===== src/rtl/seq_div_if.sv =====
// Start/busy/done handshake and operand/result bundle for the sequential divider.
interface seq_div_if #(
  parameter int WIDTH = 4
) ();
  logic               start;
  logic [2*WIDTH-1:0] dividend;
  logic [WIDTH-1:0]   divisor;
  logic               busy;
  logic               done;
  logic [WIDTH-1:0]   quotient;
  logic [WIDTH-1:0]   remainder;
  logic               ovf;

  modport master (
    output start, dividend, divisor,
    input  busy, done, quotient, remainder, ovf
  );

  modport slave (
    input  start, dividend, divisor,
    output busy, done, quotient, remainder, ovf
  );
endinterface


===== src/rtl/seq_div.sv =====
// Sequential restoring divider: 2*WIDTH-bit dividend / WIDTH-bit divisor, one quotient bit per clock.
// Optional DIV_EARLY_OUT_EN: overflowing divides skip the iteration phase and finish one edge after acceptance.
module seq_div #(
  parameter int WIDTH = 4
) (
  input  logic     clk,
  input  logic     rst_n,
  seq_div_if.slave bus
);
  localparam int CW = $clog2(WIDTH + 1);

  typedef enum logic [1:0] {IDLE, RUN, DONE} state_t;

  state_t           state_q, state_d;
  logic [WIDTH-1:0] divisor_q;
  logic [WIDTH:0]   p_q;
  logic [WIDTH-1:0] s_q;
  logic [CW-1:0]    cnt_q;
  logic             ovf_int_q;
  logic [WIDTH-1:0] quotient_q;
  logic [WIDTH-1:0] remainder_q;
  logic             ovf_q;

  logic             accept;
  logic             ovf_acc;
  logic             last_iter;
  logic [WIDTH:0]   shifted;
  logic [WIDTH:0]   trial;
  logic             qbit;
  logic [WIDTH:0]   p_nx;
  logic [WIDTH-1:0] s_nx;

  // A quotient wider than WIDTH bits exists exactly when the upper dividend half reaches the divisor.
  assign ovf_acc   = (bus.dividend[2*WIDTH-1:WIDTH] >= bus.divisor);
  assign accept    = (state_q == IDLE) && bus.start;
  assign last_iter = (cnt_q == CW'(1));

  always_ff @(posedge clk or negedge rst_n) begin
    if (!rst_n) state_q <= IDLE;
    else        state_q <= state_d;
  end

  always_comb begin
    state_d = state_q;
    case (state_q)
      IDLE: begin
        if (bus.start) begin
`ifdef DIV_EARLY_OUT_EN
          state_d = ovf_acc ? DONE : RUN;
`else
          state_d = RUN;
`endif
        end
      end
      RUN:     if (last_iter) state_d = DONE;
      DONE:    state_d = IDLE;
      default: state_d = IDLE;
    endcase
  end

  always_comb begin
    bus.busy = (state_q == RUN);
    bus.done = (state_q == DONE);
  end

  always_comb begin
    shifted = {p_q[WIDTH-1:0], s_q[WIDTH-1]};
    trial   = shifted - {1'b0, divisor_q};
    qbit    = ~trial[WIDTH];
    p_nx    = qbit ? trial : shifted;
    s_nx    = {s_q[WIDTH-2:0], qbit};
  end

  always_ff @(posedge clk or negedge rst_n) begin
    if (!rst_n) begin
      divisor_q   <= '0;
      p_q         <= '0;
      s_q         <= '0;
      cnt_q       <= '0;
      ovf_int_q   <= 1'b0;
      quotient_q  <= '0;
      remainder_q <= '0;
      ovf_q       <= 1'b0;
    end else begin
      if (accept) begin
        divisor_q <= bus.divisor;
        p_q       <= {1'b0, bus.dividend[2*WIDTH-1:WIDTH]};
        s_q       <= bus.dividend[WIDTH-1:0];
        cnt_q     <= CW'(WIDTH);
        ovf_int_q <= ovf_acc;
`ifdef DIV_EARLY_OUT_EN
        if (ovf_acc) begin
          quotient_q  <= '1;
          remainder_q <= '0;
          ovf_q       <= 1'b1;
        end
`endif
      end else if (state_q == RUN) begin
        p_q   <= p_nx;
        s_q   <= s_nx;
        cnt_q <= cnt_q - CW'(1);
        if (last_iter) begin
          if (ovf_int_q) begin
            quotient_q  <= '1;
            remainder_q <= '0;
            ovf_q       <= 1'b1;
          end else begin
            quotient_q  <= s_nx;
            remainder_q <= p_nx[WIDTH-1:0];
            ovf_q       <= 1'b0;
          end
        end
      end
    end
  end

  assign bus.quotient  = quotient_q;
  assign bus.remainder = remainder_q;
  assign bus.ovf       = ovf_q;
endmodule

===== src/flat_wrapper.sv =====
// flat-port wrapper written by rule: the top's interface ports become plain ports
module seq_div_flat 
#(
  parameter int WIDTH = 4
)
  (clk, rst_n, bus_start, bus_dividend, bus_divisor, bus_busy, bus_done, bus_quotient, bus_remainder, bus_ovf);
  seq_div_if #(.WIDTH(WIDTH)) bus_i ();
  input  logic clk;
  input  logic rst_n;
  input wire logic [$bits(bus_i.start)-1:0] bus_start;
  input wire logic [$bits(bus_i.dividend)-1:0] bus_dividend;
  input wire logic [$bits(bus_i.divisor)-1:0] bus_divisor;
  output wire logic [$bits(bus_i.busy)-1:0] bus_busy;
  output wire logic [$bits(bus_i.done)-1:0] bus_done;
  output wire logic [$bits(bus_i.quotient)-1:0] bus_quotient;
  output wire logic [$bits(bus_i.remainder)-1:0] bus_remainder;
  output wire logic [$bits(bus_i.ovf)-1:0] bus_ovf;
  assign bus_i.start = bus_start;
  assign bus_i.dividend = bus_dividend;
  assign bus_i.divisor = bus_divisor;
  assign bus_busy = bus_i.busy;
  assign bus_done = bus_i.done;
  assign bus_quotient = bus_i.quotient;
  assign bus_remainder = bus_i.remainder;
  assign bus_ovf = bus_i.ovf;
  seq_div #(.WIDTH(WIDTH)) u_core (.clk(clk), .rst_n(rst_n), .bus(bus_i));
endmodule

===== config.mk =====
export PLATFORM = asap7
export DESIGN_NAME = seq_div_flat
export DESIGN_NICKNAME = d
export VERILOG_FILES = /design/src/rtl/seq_div_if.sv /design/src/rtl/seq_div.sv /design/src/flat_wrapper.sv
export SDC_FILE = /design/constraint.sdc
export NUM_CORES = 1
export LEC_CHECK = 0
export BUFFER_PORTS_ARGS = -buffer_cell BUFx2_ASAP7_75t_R
export CAP_MARGIN = 20
export CORE_MARGIN = 0.75
export CORE_UTILIZATION = 35
export CORNER = TC
export CTS_BUF_LIST = BUFx2_ASAP7_75t_R
export DETAILED_ROUTE_END_ITERATION = 16
export SLEW_MARGIN = 20
export SYNTH_ARGS = -nofsm -noshare
export SYNTH_HDL_FRONTEND = slang
export SYNTH_SLANG_ARGS = --single-unit

===== constraint.sdc =====
# times in ps, capacitances in fF
create_clock -name clk -period 564 [get_ports clk]
set_input_delay 28.2 -clock clk [delete_from_list [all_inputs] [get_ports clk]]
set_output_delay 28.2 -clock clk [all_outputs]
set_load 0.5 [all_outputs]

==> results.txt, run 1 <==
Wirelength per Cell - 1.47 um
# DRC - 0
Synth area leaders - DFFASRHQNx1 (48%), INVx1 (5.5%), AO21x1 (4.5%)
Maximum VDD drop - 2.23 mV
Count of cell types in the netlist - 31
Latest clock arrival within the worst-skew pair - 52 ps
Diode count - 0
Initial DRC count - 27
Fmax - 2770 MHz
Initial core utilization - 0.365
Cts bufs inserted - 3
XOR/XNOR Fraction of Synth Area - 0.0150
Simple-Gate Fraction of Synth Area - 0.145
Core area - 58.8 um2
RSZ-0062 raised after global routing - false
Crit path max-delay cell type - DFFASRHQNx1
Setup TNS - 0 ps
Max Cap Viol - 0
CTS tree - done
Status - complete, no violations
R2R Path Start - u_core.divisor_q[0]
Worst stage delay on the critical path - 83 ps
Die Y - 9.33 um
Max Transition Viols Final - 0
Skew final - 5.17 ps
Number of port buffers - 25
Setup WS pre-CTS - 209 ps
Routed vias - 1508
Largest net degree at the start of global routing - 28
Storage cell area - 10.2 um2
Worst setup margin - 202 ps
Critical path startpoint - u_core.divisor_q[0]
Share of layout cells above drive strength 1 - 0.322
Top post-synthesis cells by count - DFFASRHQNx1 (27), INVx1 (27), AO21x1 (11)
Syn avg cell area - 0.148 um2
Max FO, Critical Path - 10
Largest family of logic cells by synthesized area - compound AO/OA/AOI/OAI gates
First-pass GRT wire length - 628 um
Grt peak-use layer - M2
Die ar. - 87.0 um2
Root buffer cell - BUFx2
Final min period - 362 ps
Drt total wl - 384 um
Setup Viol. Count Final - 0
Yosys top cell area share - 0.477
GP Congestion - 0.532
Top Ports - 26
Yosys reg bits - 27
Startpoint Class - flip-flop
Syn-to-layout area delta - 24.1%
Detailed Routing Iterations Pass 1 - 2
Vias in the first global route - 1424
Flop2flop setup slack - 202 ps
Slew @ Worst Pin - 167 ps
M3 usage - 0.105
Dpl hpwl - 290 um
Ys async rst share - 1.00
Power density over the cells - 12200 nW/um2
Crit Path Class - flip-flop to flip-flop
Vias/cell - 5.78
Final Hold Violating Endpoints - 0
Worst path arrival time - 398 ps
DRT antenna net count - 0
Area of the multi-input gates - 9.56 um2
Post-layout net count - 223
Post-synth design cell area - 21.4 um2
Fill cells - 349
Routing usage on M2 - 0.136
Setup crit end kind - flip-flop
Compound-Gate Fraction of Synth Area - 0.260
Crit-path cells - INVx1 > AND2x2 > FAx1 > AND2x2 > AO221x1 > AOI22x1 > OR3x1 > AO32x2
Clock sinks - 27
Grt ovf - 0
Post-CTS setup buffers - 0
H-tree depth - 1
Yosys warns - 1
Largest area contributor in the synthesized netlist - DFFASRHQNx1
Number of cells on the worst reg-to-reg path - 8
Headroom to the max-slew limit - 0.478
Leak - 15.5 nW
Clock transition at path regs - 47 ps
Seq/Total Area, Yosys - 0.477
Top cell by count, worst path - AND2x2
Global-route usage over all layers - 0.0560
GRT M4 Usage - 0.0141
Top_reg_cell synth - DFFASRHQNx1
Required @ worst endpoint - 600 ps
Synth Instances - 145
Final period util - 0.641
Worst hold path type - input port to asynchronous set/reset pin
Adder-Cell Fraction of Synth Area - 0.0252
Die X-Extent - 9.33 um
# rows - 28
Clk buf depth - 2
-- cell usage in the layout (no fill, tap or decap) --
cell type / synthesis / final
XOR2x2: 1 / 1
INVx3: 1 / 1
TIEHIx1: 1 / 27
BUFx2: 2 / 37
AO221x1: 4 / 4
NAND2x2: 1 / 1
NOR2x1: 10 / 10
AND3x1: 8 / 8
OA21x2: 5 / 5
OR3x1: 3 / 3
OAI22x1: 1 / 1
AOI22x1: 2 / 2
INVx2: 1 / 1
AOI21x1: 4 / 4
AO21x1: 11 / 11
AO22x1: 3 / 3
OR2x2: 4 / 4
AO32x2: 3 / 3
INVx1: 27 / 27
NAND2x1: 5 / 5
DFFASRHQNx1: 27 / 27
AO221x2: 2 / 2
XNOR2x2: 1 / 1
AO32x1: 2 / 2
OA211x2: 2 / 2
OAI21x1: 3 / 3
FAx1: 2 / 2
MAJx2: 1 / 1
AO31x2: 3 / 3
AND2x2: 4 / 4
-- state kept, by name, indices dropped and copies added (netlist names) --
name                  flops
u_core.divisor_q          4
u_core.s_q                4
u_core.bus.ovf            1
u_core.state_q            2
u_core.ovf_int_q          1
u_core.p_q                4
u_core.cnt_q              3
u_core.bus.quotient       4
u_core.bus.remainder      4
-- metrics by stage --
| step | instance area [um2] | hold WS, ps | total power, W | util | std cells |
|---|---|---|---|---|---|
| floorplan | 22.6 | 7.04 | 0.000277 | - | 171 |
| global placement | 25.7 | 52.4 | 0.000303 | 0.438 | 249 |
| detailed placement | 25.7 | 53.2 | 0.000303 | 0.438 | 249 |
| CTS | 26.6 | 0.184 | 0.000327 | 0.452 | 260 |
| global route | 26.6 | 1.61 | 0.000341 | 0.453 | 261 |
| finish | 26.6 | 0.603 | 0.000326 | 0.453 | 261 |
-- power by group --
part / leakage [nW] / switching [W] / total (W) / internal [W]
registers: 4.76 / 0.0000271 / 0.000122 / 0.0000953
clock network: 0.273 / 0.0000172 / 0.0000245 / 0.00000728
logic: 10.5 / 0.0000887 / 0.000179 / 0.0000900
total: 15.5 / 0.000133 / 0.000326 / 0.000193
-- repair_timing --
action | CTS | global route
hold buffers | 7 | 1
endpoints found under the setup margin | 0 | 0
endpoints found under the hold margin | 33 | 1
gates resized for setup | 0 | 0
-- worst max-delay path: cells and delay by family (launching register included) --
family | cells | cell delay (ps)
AOI/OAI and AO/OA | 3 | 111
and+or+nand+nor | 3 | 95
DFF | 1 | 83
adders and majority gates | 1 | 41
buffers and inverters | 1 | 15
-- worst paths after layout --
check / endpoint
setup / recovery: u_core.bus.remainder[0]
setup reg to reg: u_core.bus.remainder[0]
hold / removal: u_core.bus.remainder[3]
min in group clk: u_core.divisor_q[3]
max in group asynchronous: u_core.divisor_q[2]
hold reg to reg: u_core.bus.quotient[1]
-- layer usage --
metal,part of all wire,routed length (um)
M7,0,0
M6,0,0
M5,0.029,11
M4,0.065,25
M3,0.46,175
M2,0.45,172
-- cell families (layout without fill, tap and decap cells) --
group                    count (synthesis)  in the layout
AO/OA/AOI/OAI                           45             45
adder cells (fa/ha/maj)                  3              3
buffers and inverters                   32             66
flip-flops                              27             27
XOR/XNOR                                 2              2
other                                    1             27
AND/OR/NAND/NOR                         35             35
-- area by class of cell --
cell class | instances | area share
clock buffer | 4 | 0.0110
inverter | 29 | 0.0493
multi-input combinational | 85 | 0.359
sequential | 27 | 0.384
tap | 56 | 0.0613
tie | 27 | 0.0444
timing repair buffer | 33 | 0.0904
No activity file was read; power rests on OpenSTA's default activity.
==> inputs of run 2 (changes only) <==
==> constraint.sdc (replaced) <==
# times in ps, capacitances in fF
create_clock -name clk -period 320 [get_ports clk]
set_input_delay 16 -clock clk [delete_from_list [all_inputs] [get_ports clk]]
set_output_delay 16 -clock clk [all_outputs]
set_load 0.5 [all_outputs]
==> run 2 against run 1 <==
Compared with the run above:
- sequential share of layout area is 2.5 points lower
- utilization up 3.2 points
- worst hold slack better by 6.3 ps
- worst setup slack worse by 200 ps
- highest routed layer unchanged
- clock-buffer cell count is 1 lower
- critical path depth is the same
- sequential cell count unchanged
- maximum frequency rose by 13%
- largest power group unchanged
==> results.txt, run 2 (synthesized netlist as in run 1, its figures left out) <==
CP endpoint - u_core.p_q[1]
Startpoint Class - flip-flop
Wire length on M3 - 191 um
Top Ports - 26
R2R Path Start - u_core.s_q[3]
Worst setup margin - 1.24 ps
RSZ-0062 raised after global routing - true
Final min period - 319 ps
Power density over the cells - 21800 nW/um2
Final core occ - 0.485
Detailed Routing Iterations Pass 1 - 2
Latest clock arrival within the worst-skew pair - 52 ps
Slew @ Worst Pin - 118 ps
Commonest non-fill, non-tap cell in the layout - BUFx2
Number of port buffers - 25
First-pass GRT wire length - 661 um
Total length of routed M4 wires - 30 um
Max Transition Viols Final - 0
Maximum VDD drop - 3.96 mV
R2r endpoint - u_core.p_q[1]
Vias in the first global route - 1550
Vias/cell - 5.62
Diode count - 0
Max Cap Viol - 0
Number of cells on the worst reg-to-reg path - 8
Commonest cells after routing, fill and taps aside - BUFx2 (48), INVx1 (27), DFFASRHQNx1 (27), TIEHIx1 (27), AO21x1 (11)
Grt ovf - 0
Final Hold Violating Endpoints - 0
Final instance area - 28.5 um2
Leak - 17.5 nW
Status - complete, no violations
Share of layout cells above drive strength 1 - 0.386
Setup WS pre-CTS - -5.29 ps
Global-route usage over all layers - 0.0578
Clk buf depth - 2
Dpl hpwl - 304 um
Routed vias - 1595
DRT antenna net count - 0
Setup Viol. Count Final - 0
Crit Path Class - flip-flop to flip-flop
Die Y - 9.33 um
Headroom to the max-slew limit - 0.632
Core area - 58.8 um2
# DRC - 0
Wire length on M2 - 162 um
Drt total wl - 392 um
Final period util - 0.996
# rows - 28
GP Congestion - 0.533
Flop2flop setup slack - 1 ps
Fmax - 3140 MHz
Initial core utilization - 0.365
Skew final - 6.11 ps
Fill cells - 332
Worst path arrival time - 368 ps
Critical path startpoint - u_core.s_q[3]
Syn-to-layout area delta - 32.9%
Clock transition at path regs - 47 ps
Post-layout net count - 246
Root buffer cell - BUFx2
Cts bufs inserted - 3
Largest net degree at the start of global routing - 28
DP Area - 26.4 um2
Wirelength per Cell - 1.38 um
Setup crit end kind - flip-flop
CTS tree - done
Die ar. - 87.0 um2
H-tree depth - 1
Clock sinks - 27
Worst hold path type - input port to asynchronous set/reset pin
Max FO, Critical Path - 3
Die X-Extent - 9.33 um
Initial DRC count - 59
Required @ worst endpoint - 369 ps
-- run 2: cell count changes in the layout (fill, tap and decap cells not counted) --
cell and delta:
BUFx3 +10, BUFx2 +11, AOI22x1 +1, INVx2 +1
-- run 2: power breakdown --
group,internal (W),switching [W],leakage (nW)
registers,0.000168,0.0000435,4.76
clock network,0.0000106,0.0000299,0.256
logic,0.000194,0.000174,12.5
-- run 2: what timing repair did --
action,4_1_cts,5_1_grt
hold endpoints to repair,39,0
endpoints found under the setup margin,6,8
pin swaps,1,2
gates cloned,1,0
setup buffers,1,1
hold buffers,20,0
gates resized for setup,0,0
-- run 2: worst min-delay path by stage --
stage,to,cells after the start
after floorplan,u_core.bus.ovf,0
after global placement,u_core.p_q[3],1
after detailed placement,u_core.p_q[2],1
after CTS,u_core.p_q[1],3
after global routing,u_core.s_q[1],4
final,u_core.bus.remainder[2],3
-- run 2: worst max-delay path, cell delays in order, from the launching register on --
cell and delay (ps):
DFFASRHQNx1 69, AND2x2 28, FAx1 31, BUFx3 30, NOR2x1 9, AO221x2 44, AO221x1 32, OA211x2 36
AO221x2 36
-- run 2: final cells by class --
cell class / count / area (um2) / area share
clock buffer: 3 / 0.219 / 0.00767
clock inverter: 1 / 0.0583 / 0.00205
inverter: 29 / 1.31 / 0.0460
multi-input combinational: 86 / 9.71 / 0.341
sequential: 27 / 10.2 / 0.359
tap: 56 / 1.63 / 0.0573
tie: 27 / 1.18 / 0.0414
timing repair buffer: 55 / 4.16 / 0.146
-- run 2: routing by layer --
metal	share of wire	up-vias	track usage
M7	0	-	0
M6	0	0	0
M5	0.020	0	0.0138
M4	0.077	13	0.0131
M3	0.49	77	0.119
M2	0.41	876	0.135
M1	-	629	-
-- run 2: metrics by stage --
step                      setup TNS, ps  total power (W)  std cells  hold WS [ps]
after global placement            -1.17         0.000561        257          40.1
final                                 0         0.000620        284          6.94
after floorplan                    -104         0.000488        171         -5.16
after detailed placement          -12.9         0.000562        257          40.7
after global routing              -16.7         0.000649        284          5.20
after CTS                             0         0.000619        283          5.46
